<file path="src/rtl/npc_pkg.sv">
// Shared types and defaults for the memory arbiter: FSM states, transaction
// owner encoding, default bus widths and a counter-width helper.
package npc_pkg;

    localparam int NPC_ADDR_W = 32;
    localparam int NPC_DATA_W = 32;

    typedef enum logic [1:0] {
        ST_IDLE = 2'd0,
        ST_REQ  = 2'd1,
        ST_WAIT = 2'd2
    } arb_state_e;

    typedef enum logic {
        OWN_IFU = 1'b0,
        OWN_LSU = 1'b1
    } owner_e;

    // Bits needed to hold the values 0..max_val (at least one bit).
    function automatic int cnt_width(input int max_val);
        return (max_val < 1) ? 1 : $clog2(max_val + 1);
    endfunction

endpackage

</file>
<file path="src/rtl/arb_timeout_cnt.sv">
// WAIT-state watchdog. The count is 0 on the first WAIT cycle and advances
// once per enabled cycle; expired flags the cycle whose increment would make
// the count reach TIMEOUT, so the error response is registered on that edge.
// TIMEOUT must be at least 1.
module arb_timeout_cnt
    import npc_pkg::*;
#(
    parameter int TIMEOUT = 255
) (
    input  logic clk,
    input  logic rst,
    input  logic enable,
    input  logic clear,
    output logic expired
);

    localparam int CNT_W = cnt_width(TIMEOUT);
    localparam logic [CNT_W-1:0] CNT_MAX  = CNT_W'(TIMEOUT);
    localparam logic [CNT_W-1:0] CNT_LAST = CNT_W'(TIMEOUT - 1);

    logic [CNT_W-1:0] cnt_q, cnt_d;

    // Next count: clear wins, otherwise advance while enabled and stop at TIMEOUT.
    always_comb begin
        // NOTE: assign a default before any branch so no path leaves cnt_d unassigned (no latch).
        cnt_d = cnt_q;
        if (clear) begin
            cnt_d = '0;
        end else if (enable && (cnt_q != CNT_MAX)) begin
            cnt_d = cnt_q + CNT_W'(1);
        end
    end

    // Count register.
    always_ff @(posedge clk or negedge rst) begin
        // NOTE: sequential state uses non-blocking assignments so every flop samples pre-edge values.
        if (!rst) begin
            cnt_q <= '0;
        end else begin
            cnt_q <= cnt_d;
        end
    end

    assign expired = enable && !clear && (cnt_q == CNT_LAST);

endmodule

</file>
<file path="src/rtl/mem_arbiter.sv">
// Two-requester (IFU/LSU) arbiter in front of a single-outstanding memory
// port. LSU has priority; an IFU starved for STARVE_LIMIT consecutive LSU
// grants is forced through. One transaction is in flight at a time.
module mem_arbiter
    import npc_pkg::*;
#(
    parameter int ADDR_W       = NPC_ADDR_W,
    parameter int DATA_W       = NPC_DATA_W,
    parameter int TIMEOUT      = 255,
    parameter int STARVE_LIMIT = 4
) (
    input  logic                clk,
    input  logic                rst,
    input  logic                ifu_req_valid,
    output logic                ifu_req_ready,
    input  logic [ADDR_W-1:0]   ifu_addr,
    output logic                ifu_resp_valid,
    output logic [DATA_W-1:0]   ifu_resp_data,
    output logic                ifu_resp_err,
    input  logic                lsu_req_valid,
    output logic                lsu_req_ready,
    input  logic [ADDR_W-1:0]   lsu_addr,
    input  logic                lsu_wen,
    input  logic [DATA_W-1:0]   lsu_wdata,
    input  logic [DATA_W/8-1:0] lsu_wmask,
    output logic                lsu_resp_valid,
    output logic [DATA_W-1:0]   lsu_resp_data,
    output logic                lsu_resp_err,
    output logic                mem_req_valid,
    input  logic                mem_req_ready,
    output logic [ADDR_W-1:0]   mem_addr,
    output logic                mem_wen,
    output logic [DATA_W-1:0]   mem_wdata,
    output logic [DATA_W/8-1:0] mem_wmask,
    input  logic                mem_resp_valid,
    input  logic [DATA_W-1:0]   mem_resp_data,
    output logic                busy
);

    localparam int MASK_W   = DATA_W / 8;
    localparam int STARVE_W = cnt_width(STARVE_LIMIT);
    localparam logic [STARVE_W-1:0] STARVE_MAX = STARVE_W'(STARVE_LIMIT);

    arb_state_e            state_q, state_d;
    owner_e                owner_q;
    logic [ADDR_W-1:0]     addr_q;
    logic                  wen_q;
    logic [DATA_W-1:0]     wdata_q;
    logic [MASK_W-1:0]     wmask_q;
    logic [STARVE_W-1:0]   starve_q;
    logic                  ifu_resp_valid_q, lsu_resp_valid_q;
    logic                  ifu_resp_err_q, lsu_resp_err_q;
    logic [DATA_W-1:0]     ifu_resp_data_q, lsu_resp_data_q;

    logic grant_ifu, grant_lsu;
    logic ifu_accept, lsu_accept;
    logic to_enable, to_clear, to_expired;
    logic resp_fire;

    // Arbitration: LSU first, unless the IFU has hit the starvation limit.
    always_comb begin
        grant_ifu = ifu_req_valid && (!lsu_req_valid || (starve_q == STARVE_MAX));
        grant_lsu = lsu_req_valid && !grant_ifu;
    end

    assign ifu_accept = ifu_req_valid && ifu_req_ready;
    assign lsu_accept = lsu_req_valid && lsu_req_ready;
    assign resp_fire  = (state_q == ST_WAIT) && (mem_resp_valid || to_expired);

    // FSM state register.
    always_ff @(posedge clk or negedge rst) begin
        if (!rst) begin
            state_q <= ST_IDLE;
        end else begin
            state_q <= state_d;
        end
    end

    // FSM next state.
    always_comb begin
        state_d = state_q;
        unique case (state_q)
            ST_IDLE: if (ifu_accept || lsu_accept) state_d = ST_REQ;
            ST_REQ:  if (mem_req_ready) state_d = ST_WAIT;
            ST_WAIT: if (mem_resp_valid || to_expired) state_d = ST_IDLE;
            default: state_d = ST_IDLE;
        endcase
    end

    // FSM outputs: ready only in IDLE for the granted side, request in REQ, watchdog in WAIT.
    always_comb begin
        ifu_req_ready = 1'b0;
        lsu_req_ready = 1'b0;
        mem_req_valid = 1'b0;
        busy          = 1'b1;
        to_enable     = 1'b0;
        to_clear      = 1'b1;
        unique case (state_q)
            ST_IDLE: begin
                ifu_req_ready = grant_ifu;
                lsu_req_ready = grant_lsu;
                busy          = 1'b0;
            end
            ST_REQ:  mem_req_valid = 1'b1;
            ST_WAIT: begin
                to_enable = 1'b1;
                to_clear  = 1'b0;
            end
            default: ;
        endcase
    end

    // Capture the accepted request; a fetch is always a full read with no store data.
    always_ff @(posedge clk or negedge rst) begin
        if (!rst) begin
            owner_q <= OWN_IFU;
            addr_q  <= '0;
            wen_q   <= 1'b0;
            wdata_q <= '0;
            wmask_q <= '0;
        end else if (ifu_accept) begin
            owner_q <= OWN_IFU;
            addr_q  <= ifu_addr;
            wen_q   <= 1'b0;
            wdata_q <= '0;
            wmask_q <= '0;
        end else if (lsu_accept) begin
            owner_q <= OWN_LSU;
            addr_q  <= lsu_addr;
            wen_q   <= lsu_wen;
            wdata_q <= lsu_wdata;
            wmask_q <= lsu_wmask;
        end
    end

    // Starvation count: LSU wins over a waiting IFU bump it, any IFU grant clears it.
    always_ff @(posedge clk or negedge rst) begin
        if (!rst) begin
            starve_q <= '0;
        end else if (ifu_accept) begin
            starve_q <= '0;
        end else if (lsu_accept && ifu_req_valid && (starve_q != STARVE_MAX)) begin
            starve_q <= starve_q + STARVE_W'(1);
        end
    end

    // Response pulse to the owner; data holds between pulses, err only accompanies a pulse.
    always_ff @(posedge clk or negedge rst) begin
        if (!rst) begin
            ifu_resp_valid_q <= 1'b0;
            lsu_resp_valid_q <= 1'b0;
            ifu_resp_err_q   <= 1'b0;
            lsu_resp_err_q   <= 1'b0;
            ifu_resp_data_q  <= '0;
            lsu_resp_data_q  <= '0;
        end else begin
            ifu_resp_valid_q <= 1'b0;
            lsu_resp_valid_q <= 1'b0;
            ifu_resp_err_q   <= 1'b0;
            lsu_resp_err_q   <= 1'b0;
            if (resp_fire) begin
                if (owner_q == OWN_IFU) begin
                    ifu_resp_valid_q <= 1'b1;
                    ifu_resp_err_q   <= !mem_resp_valid;
                    ifu_resp_data_q  <= mem_resp_valid ? mem_resp_data : '0;
                end else begin
                    lsu_resp_valid_q <= 1'b1;
                    lsu_resp_err_q   <= !mem_resp_valid;
                    lsu_resp_data_q  <= mem_resp_valid ? mem_resp_data : '0;
                end
            end
        end
    end

    arb_timeout_cnt #(
        .TIMEOUT (TIMEOUT)
    ) u_timeout (
        .clk     (clk),
        .rst     (rst),
        .enable  (to_enable),
        .clear   (to_clear),
        .expired (to_expired)
    );

    assign mem_addr       = addr_q;
    assign mem_wen        = wen_q;
    assign mem_wdata      = wdata_q;
    assign mem_wmask      = wmask_q;
    assign ifu_resp_valid = ifu_resp_valid_q;
    assign ifu_resp_data  = ifu_resp_data_q;
    assign ifu_resp_err   = ifu_resp_err_q;
    assign lsu_resp_valid = lsu_resp_valid_q;
    assign lsu_resp_data  = lsu_resp_data_q;
    assign lsu_resp_err   = lsu_resp_err_q;

endmodule

</file>
<file path="config.mk">
export PLATFORM = asap7
export DESIGN_NAME = mem_arbiter
export DESIGN_NICKNAME = d
export VERILOG_FILES = /design/src/rtl/npc_pkg.sv /design/src/rtl/arb_timeout_cnt.sv /design/src/rtl/mem_arbiter.sv
export SDC_FILE = /design/constraint.sdc
export NUM_CORES = 1
export LEC_CHECK = 0
export BUFFER_PORTS_ARGS = -buffer_cell BUFx2_ASAP7_75t_R
export CAP_MARGIN = 20
export CORE_AREA = 0.8 0.8 14.6 17.5
export CORNER = BC
export CTS_CLUSTER_SIZE = 10
export DETAILED_ROUTE_END_ITERATION = 10
export DIE_AREA = 0 0 15.4 18.3
export PLACE_DENSITY_LB_ADDON = 0.05
export RECOVER_POWER = 50
export SETUP_SLACK_MARGIN = 2.0
export SYNTH_ARGS = -nofsm -noshare
export SYNTH_HDL_FRONTEND = slang
export SYNTH_SLANG_ARGS = --single-unit
</file>
<file path="constraint.sdc">
# times in ps, capacitances in fF
create_clock -name clk -period 170 [get_ports clk]
set_input_delay 17 -clock clk [delete_from_list [all_inputs] [get_ports clk]]
set_output_delay 17 -clock clk [all_outputs]
set_load 2 [all_outputs]
</file>
==> impl_metrics.toml, run 1 <==
[synthesis]
synthesis.area_sq_um = 105
yosys_warnings = 1
synth_largest_area_cell = "DFFASRHQNx1"
synth.distinct_cells = 28
yosys.area.top_type_share = 0.545
avgSynthCellArea_sq_um = 0.156
synth_commonest_cells = "151 x DFFASRHQNx1, 151 x INVx1, 66 x NOR2x1"
synth-async-reset-ratio = 1.00
synthTopCellsByArea = "DFFASRHQNx1 55%, AO221x2 8.3%, INVx1 6.3%"
seq_area_frac_synth = 0.545
netlist_instances = 672
synthFlopType = "DFFASRHQNx1"
synth-seq-cells = 151

[timing]
rsz0062_at_grt = "yes"
tightest_slew_ps = 111
fmax_ghz = 4.89
setup_viol = 129
maxSlewViolCount = 0
timing.slew.headroom = 0.653
worst_slack_ps = -34.4
hold_violations = 0
setup_tns_ps = -1298
fin_skew_ps = 4.51
holdWs_ps = 0.569
fin_crit_sh = 1.20
finalCriticalPeriod_ps = 204

[worst_setup_path]
r2r-end = "ifu_resp_data[4]$_DFFE_PN0P_"
critPathKind = "register to output pin"
setup.worst_path.start_class = "register"
cp_data_arrival_time_ps = 187
critPathRequiredTime_ps = 153
reg2regPathDepth = 7
critPathCapture = "lsu_req_ready"
r2r_start = "state_q[1]$_DFFE_PN0P_"
crit_fanout = 3
crit_start = "state_q[0]$_DFFE_PN0P_"
worst_setup_path_end_kind = "output pin"
ff2ff_setup_slack_ps = -20

[die]
core_sq_um = 227
die_area_sq_um = 282
die_h_um = 18.3
fp.dieW_um = 15.4
ios = 280
start_util = 0.463
rows = 61

[routing]
drc = 0
route.vias.total = 11000
drtIter0Drc = 407
drt_first_pass_iters = 4
routed_wl_um = 3590
wl_per_cell_um = 2.10
ant_nets = 0
vias_per_cell = 6.41

[global_route]
gr-total-overflow = 0
grt_pass1_vias = 9662
grt_start_max_net_pins = 33
grt_usage = 0.134
grt_pass1_wl_um = 4880

[clocking]
clk_pin_slew_worst_paths_ps = 15
cts_tree = "built"
clockBufferDepth = 2
htreeDepth = 4
clock_latency_ps = 64
cts_sinks = 151
tritoncts.num_buffers = 17
cts_root_buf = "BUFx4"

[power]
switching_share = 0.361
powerDensity_nw_per_um2 = 41100
p_clk_frac = 0.168
p_int_w = 0.00477
power_frac_comb = 0.519
power_leakage_nw = 103
max-vdd-ir-drop_mv = 13.6
p_switching_w = 0.00269
pwr-share-seq = 0.313

[min_path]
hp-class = "primary input to register"
hp-start = "lsu_wdata[31]"

[placement]
place_congestion = 0.547
portBuffers = 279
place_inst = 1227
dp_hpwl_um = 1900

[final_layout]
drive_gt1_frac = 0.601
nNetsFinal = 1713
layout.cells.non_filler = 1709
n_antenna_cell = 0
area_growth_syn_to_layout_pct = 73.1
nFillCells = 944

[run_status]
status = "finished with violations"
violations = "negative setup slack"

[job]
drv_cap = 0
[worst max-delay path: stages (launching register included)]
cell,delay (ps)
DFFASRHQNx1,46
AND2x2,22
BUFx6f,13
AND3x4,18
BUFx6f,13
BUFx6f,12
[registers in the layout, indices dropped and copies added (netlist names)]
signal / cells
ifu_resp_data: 32
ifu_resp_err: 1
ifu_resp_valid: 1
lsu_resp_data: 32
lsu_resp_err: 1
lsu_resp_valid: 1
mem_addr: 32
mem_wdata: 32
mem_wen: 1
mem_wmask: 4
owner_q: 1
starve_q: 3
state_q: 2
u_timeout.cnt_q: 8
[final cells by class]
type,instances,area (sq um),area share
Sequential cell,151,57.2,0.315
Tie cell,151,6.60,0.0364
Clock buffer,20,3.79,0.0209
Tap cell,122,3.56,0.0196
Timing Repair Buffer,780,62.5,0.344
Inverter,151,6.68,0.0368
Clock inverter,12,1.36,0.00746
Multi-Input combinational cell,322,40.0,0.220
[layer usage]
metal	track usage	routed length, um	vias up
M1	-	-	3929
M7	0	3	-
M5	0.0468	154	2
M3	0.283	1890	1095
M2	0.277	1070	5745
M4	0.0519	482	187
M6	0	0	2
[per-stage QoR]
| step | cell area [sq um] | total power [W] | worst slack, ps | utilization |
|---|---|---|---|---|
| after floorplan | 114 | 0.00443 | -18.6 | - |
| after global placement | 139 | 0.00542 | -7.65 | 0.614 |
| after detailed placement | 139 | 0.00543 | -8.52 | 0.614 |
| after CTS | 171 | 0.00720 | -35.9 | 0.753 |
| after global routing | 182 | 0.00766 | -41.3 | 0.801 |
| final | 182 | 0.00747 | -34.4 | 0.801 |
[layout by cell type (no fill, tap or decap), types with 6 or more instances in the layout]
cell         instances
BUFx2              680
INVx1              148
AO221x1             42
AND3x1              37
AO221x2             54
AO22x2              26
AO22x1              13
BUFx10              17
AND2x2               6
BUFx6f              58
OAI21x1              7
DFFASRHQNx1        151
AO21x1               7
BUFx3               35
AND2x4              31
TIEHIx1            151
NOR2x1              65
[power by group through the flow]
stage	clock (W)	sequential [W]	combinational [W]
after floorplan	0	0.00234	0.00209
after global routing	0.00130	0.00236	0.00400
after detailed placement	0	0.00236	0.00308
final	0.00125	0.00234	0.00387
after CTS	0.00125	0.00233	0.00362
after global placement	0	0.00236	0.00306
[cell families after synthesis]
family / count (synthesis) / share of synthesized area
other: 1 / 0.000417
buffers and inverters: 199 / 0.101
xor gates and xnor gates: 5 / 0.00764
AOI/OAI and AO/OA: 154 / 0.208
DFF: 151 / 0.545
and+or+nand+nor: 162 / 0.137
[worst min-delay path by stage]
stage | cells past startpoint | endpoint | slack [ps]
3_5_place_dp | 1 | ifu_resp_data[6]$_DFFE_PN0P_ | 21
5_1_grt | 5 | mem_addr[28]$_DFFE_PN0P_ | 0.3
6_report | 5 | mem_wdata[31]$_DFFE_PN0P_ | 0.6
4_1_cts | 3 | mem_addr[30]$_DFFE_PN0P_ | -23
3_3_place_gp | 1 | lsu_resp_data[5]$_DFFE_PN0P_ | 21
2_1_floorplan | 0 | ifu_resp_data[0]$_DFFE_PN0P_ | 0.1
[repair_timing]
action	4_1_cts	5_1_grt
resized for setup	115	47
setup endpoints to repair	133	153
hold buffers	262	136
pin swaps	48	37
cloned	29	4
setup buffers	21	6
hold endpoints to repair	292	70
Note: power is estimated with default switching activity, not from simulation.
==> inputs of run 2 (changes only) <==
SLEW_MARGIN = 5   (was unset)
SYNTH_HIERARCHICAL = 1   (was unset)
SYNTH_MINIMUM_KEEP_SIZE = 0   (was unset)
==> run 2 against run 1 <==
Compared with the run above: the run still ends with negative setup slack unresolved; synthesized area is essentially flat; critical path depth rose by 4; clock skew is 1.5 ps lower; setup slack worse by 36 ps; maximum frequency down 15%; count of clock-buffer cells in the layout grew 3; flip-flop and latch count is the same; global-route usage decreased by 0.46 points; worst hold slack improved by 1.8 ps; power up 13%; largest cell class unchanged.
==> impl_metrics.toml, run 2 <==
[synthesis]
avgSynthCellArea_sq_um = 0.143
yosys_warnings = 33
yosysMostFrequentCell = "INVx1"
synthFlopType = "DFFASRHQNx1"
synth_commonest_cells = "152 x INVx1, 151 x DFFASRHQNx1, 97 x AND2x2"
synth.distinct_cells = 29
netlist_instances = 735
synth_largest_area_cell = "DFFASRHQNx1"
synthesis.area_sq_um = 105
synth-seq-cells = 151
synth-async-reset-ratio = 1.00
synthTopCellsByArea = "DFFASRHQNx1 55%, AND2x2 8.1%, INVx1 6.3%"
seq_area_frac_synth = 0.545
yosys.area.top_type_share = 0.545

[timing]
setup_tns_ps = -8086
fin_skew_ps = 3.04
timing.slew.headroom = 0.601
fmax_ghz = 4.15
worst_slack_ps = -70.9
fin_crit_sh = 1.42
maxSlewViolCount = 0
setup_viol = 151
rsz0062_at_grt = "yes"
hold_violations = 0
finalCriticalPeriod_ps = 241
tightest_slew_ps = 128

[clocking]
cts_tree = "built"
cts_root_buf = "BUFx4"
htreeDepth = 4
clock_latency_ps = 62
clockBufferDepth = 2
tritoncts.num_buffers = 17
clk_pin_slew_worst_paths_ps = 13
cts_sinks = 151

[global_route]
grt_usage = 0.130
gr-total-overflow = 0
grt_pass1_wl_um = 4750
grt_pass1_vias = 10000
grt_start_max_net_pins = 39

[worst_setup_path]
ff2ff_setup_slack_ps = -71
critPathRequiredTime_ps = 227
worst_setup_path_end_kind = "register"
crit_fanout = 5
cp_data_arrival_time_ps = 298
setup.worst_path.start_class = "register"
critPathKind = "register to register"
reg2regPathDepth = 9

[die]
fp.dieW_um = 15.4
die_area_sq_um = 282
rows = 61
ios = 280
die_h_um = 18.3
core_sq_um = 227
start_util = 0.463

[routing]
wl_m2_um = 985
route.vias.total = 10200
routed_wl_um = 3100
wl_m4_um = 327
drt_first_pass_iters = 4
drtIter0Drc = 235
ant_nets = 0
drc = 0
vias_per_cell = 6.06
wl_per_cell_um = 1.84
m3WireLength_um = 1620

[final_layout]
final_cell_area_sq_um = 178
drive_gt1_frac = 0.615
fin_util = 0.786
final_common_cell = "BUFx2"
n_antenna_cell = 0
nNetsFinal = 1693
nFillCells = 1060
mostFrequentLayoutCells = "573 x BUFx2, 151 x DFFASRHQNx1, 151 x TIEHIx1"
area_growth_syn_to_layout_pct = 69.7

[placement]
place_congestion = 0.571
dp_hpwl_um = 1880
portBuffers = 279
pre_cts_ws_ps = -66.6
place_area_sq_um = 141

[min_path]
hp-class = "primary input to register"
min_path_cells = 5

[power]
power_w = 0.00843
max-vdd-ir-drop_mv = 17.3
power_leakage_nw = 103
powerDensity_nw_per_um2 = 47300

[run_status]
violations = "negative setup slack"
status = "finished with violations"

[job]
drv_cap = 0
==> run 2: changes by cell type in the layout (fill, tap and decap cells not counted), sizes merged, moves of 33 or more <==
cell / delta
AND3: -38
AO221: -96
AO21: +65
OR4: +33
AND2: +61
NOR2: -57
BUF: -80
==> run 2: cell type report <==
class / count / area (sq um) / area share
timing repair buffer: 697 / 59.2 / 0.332
sequential: 151 / 57.2 / 0.321
multi-input combinational: 381 / 39.5 / 0.222
inverter: 155 / 6.98 / 0.0392
tie: 151 / 6.60 / 0.0371
clock buffer: 23 / 4.33 / 0.0243
tap: 122 / 3.56 / 0.0200
clock inverter: 9 / 0.773 / 0.00434
==> run 2: layer usage <==
layer  up-vias  GRT usage  part of all wire
M1        3830          -                 -
M2        5369      0.263              0.32
M3         841      0.281              0.52
M4         188     0.0351              0.11
M5           0     0.0551             0.054
M6           0          0                 0
M7           -          0                 0
==> run 2: worst max-delay path, stage by stage, from the launching register on <==
cell and delay [ps]:
DFFASRHQNx1 43, OR4x2 37, NOR2x1 12, AND5x2 26
NOR2x2 10, OR4x2 39, BUFx6f 21, BUFx6f 15
AND2x2 14, AO21x1 15
==> run 2: power by group <==
group / switching [W] / total (W) / leakage, nW / internal, W
Sequential: 0.000279 / 0.00240 / 16.8 / 0.00212
Combinational: 0.00203 / 0.00475 / 81.6 / 0.00272
Clock: 0.000548 / 0.00128 / 4.63 / 0.000732
Total: 0.00286 / 0.00843 / 103 / 0.00557
==> run 2: what timing repair did <==
item | CTS | global route
endpoints found under the hold margin | 226 | 12
hold buffers | 277 | 12
gates cloned | 12 | 6
gates resized for setup | 125 | 72
setup endpoints to repair | 150 | 152
pin swaps | 10 | 15
setup buffers | 27 | 24
==> run 2: final timing paths <==
check | start | to
hold / removal | mem_resp_data[8] | ifu_resp_data[8]$_DFFE_PN0P_
min in group asynchronous | rst | lsu_resp_err$_DFF_PN0_
max in group asynchronous | rst | mem_addr[22]$_DFFE_PN0P_
setup / recovery | u_timeout/cnt_q[5]$_DFFE_PN0P_ | ifu_resp_data[22]$_DFFE_PN0P_
hold reg to reg | mem_wmask[2]$_DFFE_PN0P_ | mem_wmask[2]$_DFFE_PN0P_
setup reg to reg | u_timeout/cnt_q[5]$_DFFE_PN0P_ | ifu_resp_data[22]$_DFFE_PN0P_
==> run 2: kinds of logic after synthesis <==
| family | synth area share |
|---|---|
| buf+inv | 0.0989 |
| flops | 0.545 |
| compound gates | 0.158 |
| xor+xnor | 0.00153 |
| simple gates | 0.196 |
| other cells | 0.000833 |
==> run 2: metrics by stage <==
stage,hold WS [ps],cells
after floorplan,0.0965,884
after global placement,26.0,1311
after detailed placement,25.8,1311
after CTS,-6.73,1659
after global routing,0.205,1689
final,2.36,1689
==> inputs of run 3 (changes only) <==
CORE_AREA = 1 1 14.8 17.7   (was 0.8 0.8 14.6 17.5)
CTS_CLUSTER_SIZE = unset   (was 10)
DIE_AREA = 0 0 15.8 18.7   (was 0 0 15.4 18.3)
GPL_ROUTABILITY_DRIVEN = 0   (was unset)
==> run 3 against run 2 <==
Compared with the run above: setup slack gained 1.9 ps; maximum frequency grew 0.79%; critical path depth shrank 1; sequential power is essentially flat; highest routed layer unchanged; non-clock buffer count shrank 17; the flow still finishes with violations (negative setup slack); global-route usage shrank 0.41 points; first-iteration DRC count shrank 18%; cell count shrank 1.1%; power shrank 1.3%; die area grew 4.8%; combinational power shrank 1%.
==> impl_metrics.toml, run 3 (synthesis results as in run 2) <==
[placement]
place_inst = 1298
portBuffers = 279
pre_cts_ws_ps = -64.3
dp_hpwl_um = 1880

[timing]
fin_crit_sh = 1.41
holdWs_ps = 2.81
timing.slew.headroom = 0.597
worst_slack_ps = -69.0
rsz0062_at_grt = "yes"
finalCriticalPeriod_ps = 239
tightest_slew_ps = 129
hold_violations = 0
maxSlewViolCount = 0
fmax_ghz = 4.18
fin_skew_ps = 3.55
setup_viol = 151

[global_route]
grt_usage = 0.125
gr-total-overflow = 0
grt_pass1_wl_um = 4750
grt_pass1_vias = 9733
grt_start_max_net_pins = 39

[final_layout]
multi_input_area_sq_um = 39.4
nNetsFinal = 1676
mostFrequentLayoutCells = "573 x BUFx2, 151 x DFFASRHQNx1, 151 x TIEHIx1"
n_antenna_cell = 0
drive_gt1_frac = 0.615
ff_latch_area_sq_um = 57.2
layout.cells.non_filler = 1671
area_growth_syn_to_layout_pct = 67.7
final_common_cell = "BUFx2"
nFillCells = 1070

[routing]
drt_first_pass_iters = 4
drc = 0
drtIter0Drc = 192
wl_per_cell_um = 1.90
routed_wl_um = 3170
ant_nets = 0
vias_per_cell = 6.04
route.vias.total = 10100

[min_path]
hp-start = "mem_resp_data[8]"
min_path_cells = 5
min_to = "lsu_resp_data[8]$_DFFE_PN0P_"
hp-class = "primary input to register"

[worst_setup_path]
r2r-end = "lsu_resp_data[12]$_DFFE_PN0P_"
worstPathCellList = "OR4x2 > NOR2x1 > AND5x2 > NOR2x1 > OR4x2 > INVx4 > BUFx12f > AO21x1"
path_buf_inv = 2
crit_fanout = 6
ff2ff_setup_slack_ps = -69
cp.depth = 8
setup.worst_path.start_class = "register"
worst_setup_path_end_kind = "register"
reg2regPathDepth = 8
crit_slowest_cell = "OR4x2"
path_delay_family = "simple AND/OR/NAND/NOR gates"
slowest_delay_ps = 44
cp_data_arrival_time_ps = 286
critPathRequiredTime_ps = 217
critPathKind = "register to register"
r2r_start = "u_timeout/cnt_q[4]$_DFFE_PN0P_"

[power]
p_int_w = 0.00547
power_leakage_nw = 100
pwr-share-seq = 0.288
power_frac_comb = 0.563
max-vdd-ir-drop_mv = 17.3
p_clk_frac = 0.149
power_w = 0.00833
powerDensity_nw_per_um2 = 47300
p_switching_w = 0.00286
switching_share = 0.343

[die]
die_h_um = 18.7
die_area_sq_um = 295
start_util = 0.463
rows = 61
ios = 280
core_sq_um = 227
fp.dieW_um = 15.8

[clocking]
clk_pin_slew_worst_paths_ps = 13
cts_root_buf = "BUFx4"
clockBufferDepth = 2
cts_tree = "built"
tritoncts.num_buffers = 17
clock_latency_ps = 62
cts_sinks = 151
htreeDepth = 4

[job]
drv_cap = 0

[run_status]
violations = "negative setup slack"
status = "finished with violations"
## run 3: changes by cell type in the layout (fill, tap and decap cells not counted), moves of 4 or more
cell	previous run	this run
AO22x2	35	39
BUFx6f	61	45
AO22x1	4	0
AND2x4	7	2
AND2x2	91	96
BUFx3	46	42
## run 3: worst max-delay path by stage
| stage | slack (ps) | end | from |
|---|---|---|---|
| 6_report | -69 | lsu_resp_data[12]$_DFFE_PN0P_ | u_timeout/cnt_q[4]$_DFFE_PN0P_ |
| 5_1_grt | -74 | lsu_resp_data[13]$_DFFE_PN0P_ | state_q[0]$_DFFE_PN0P_ |
| 4_1_cts | -68 | lsu_resp_data[13]$_DFFE_PN0P_ | u_timeout/cnt_q[7]$_DFFE_PN0P_ |
| 3_5_place_dp | -64 | ifu_resp_data[25]$_DFFE_PN0P_ | u_timeout/cnt_q[7]$_DFFE_PN0P_ |
| 3_3_place_gp | -62 | ifu_resp_data[17]$_DFFE_PN0P_ | u_timeout/cnt_q[7]$_DFFE_PN0P_ |
| 2_1_floorplan | -75 | ifu_resp_data[22]$_DFFE_PN0P_ | state_q[1]$_DFFE_PN0P_ |
## run 3: layer usage
layer | track usage | routed length, um | part of all wire | vias to the layer above
M7 | 0 | 0 | 0 | -
M6 | 0 | 0 | 0 | 0
M5 | 0.0415 | 158 | 0.050 | 0
M4 | 0.0460 | 410 | 0.13 | 180
M3 | 0.267 | 1620 | 0.51 | 834
M2 | 0.260 | 983 | 0.31 | 5285
M1 | - | - | - | 3795
## run 3: per-stage QoR
| step | setup TNS, ps | area [sq um] | utilization |
|---|---|---|---|
| 2_1_floorplan | -5363 | 114 | - |
| 3_3_place_gp | -5181 | 140 | 0.616 |
| 3_5_place_dp | -5380 | 140 | 0.616 |
| 4_1_cts | -5697 | 172 | 0.760 |
| 5_1_grt | -6721 | 176 | 0.776 |
| 6_report | -5979 | 176 | 0.776 |
## run 3: timing repair
| action | 4_1_cts | 5_1_grt |
|---|---|---|
| setup buffers | 23 | 12 |
| hold buffers | 273 | 18 |
| pin swaps | 5 | 26 |
| gates cloned | 14 | 9 |
| endpoints found under the hold margin | 288 | 21 |
| resized for setup | 100 | 69 |
| setup endpoints to repair | 149 | 151 |
## run 3: cell type report
cell class / count / share of cell area
inverters: 155 / 0.0398
clock inverters: 9 / 0.00455
flip-flops and latches: 151 / 0.325
repair buffers: 680 / 0.326
tie cells: 151 / 0.0375
clock buffers: 22 / 0.0233
well taps: 122 / 0.0202
multi-input cells: 381 / 0.224
## run 3: worst min-delay path: cells and delay by family
kind	cells	cell delay (ps)
buffers and inverters	3	34
AOI/OAI and AO/OA	1	13
and+or+nand+nor	1	13
## run 3: power groups by stage
stage          logic [W]  clock network (W)  registers [W]
6_report         0.00469            0.00124        0.00240
5_1_grt          0.00484            0.00129        0.00243
4_1_cts          0.00451            0.00125        0.00239
3_5_place_dp     0.00363                  0        0.00242
3_3_place_gp     0.00362                  0        0.00241
2_1_floorplan    0.00252                  0        0.00241
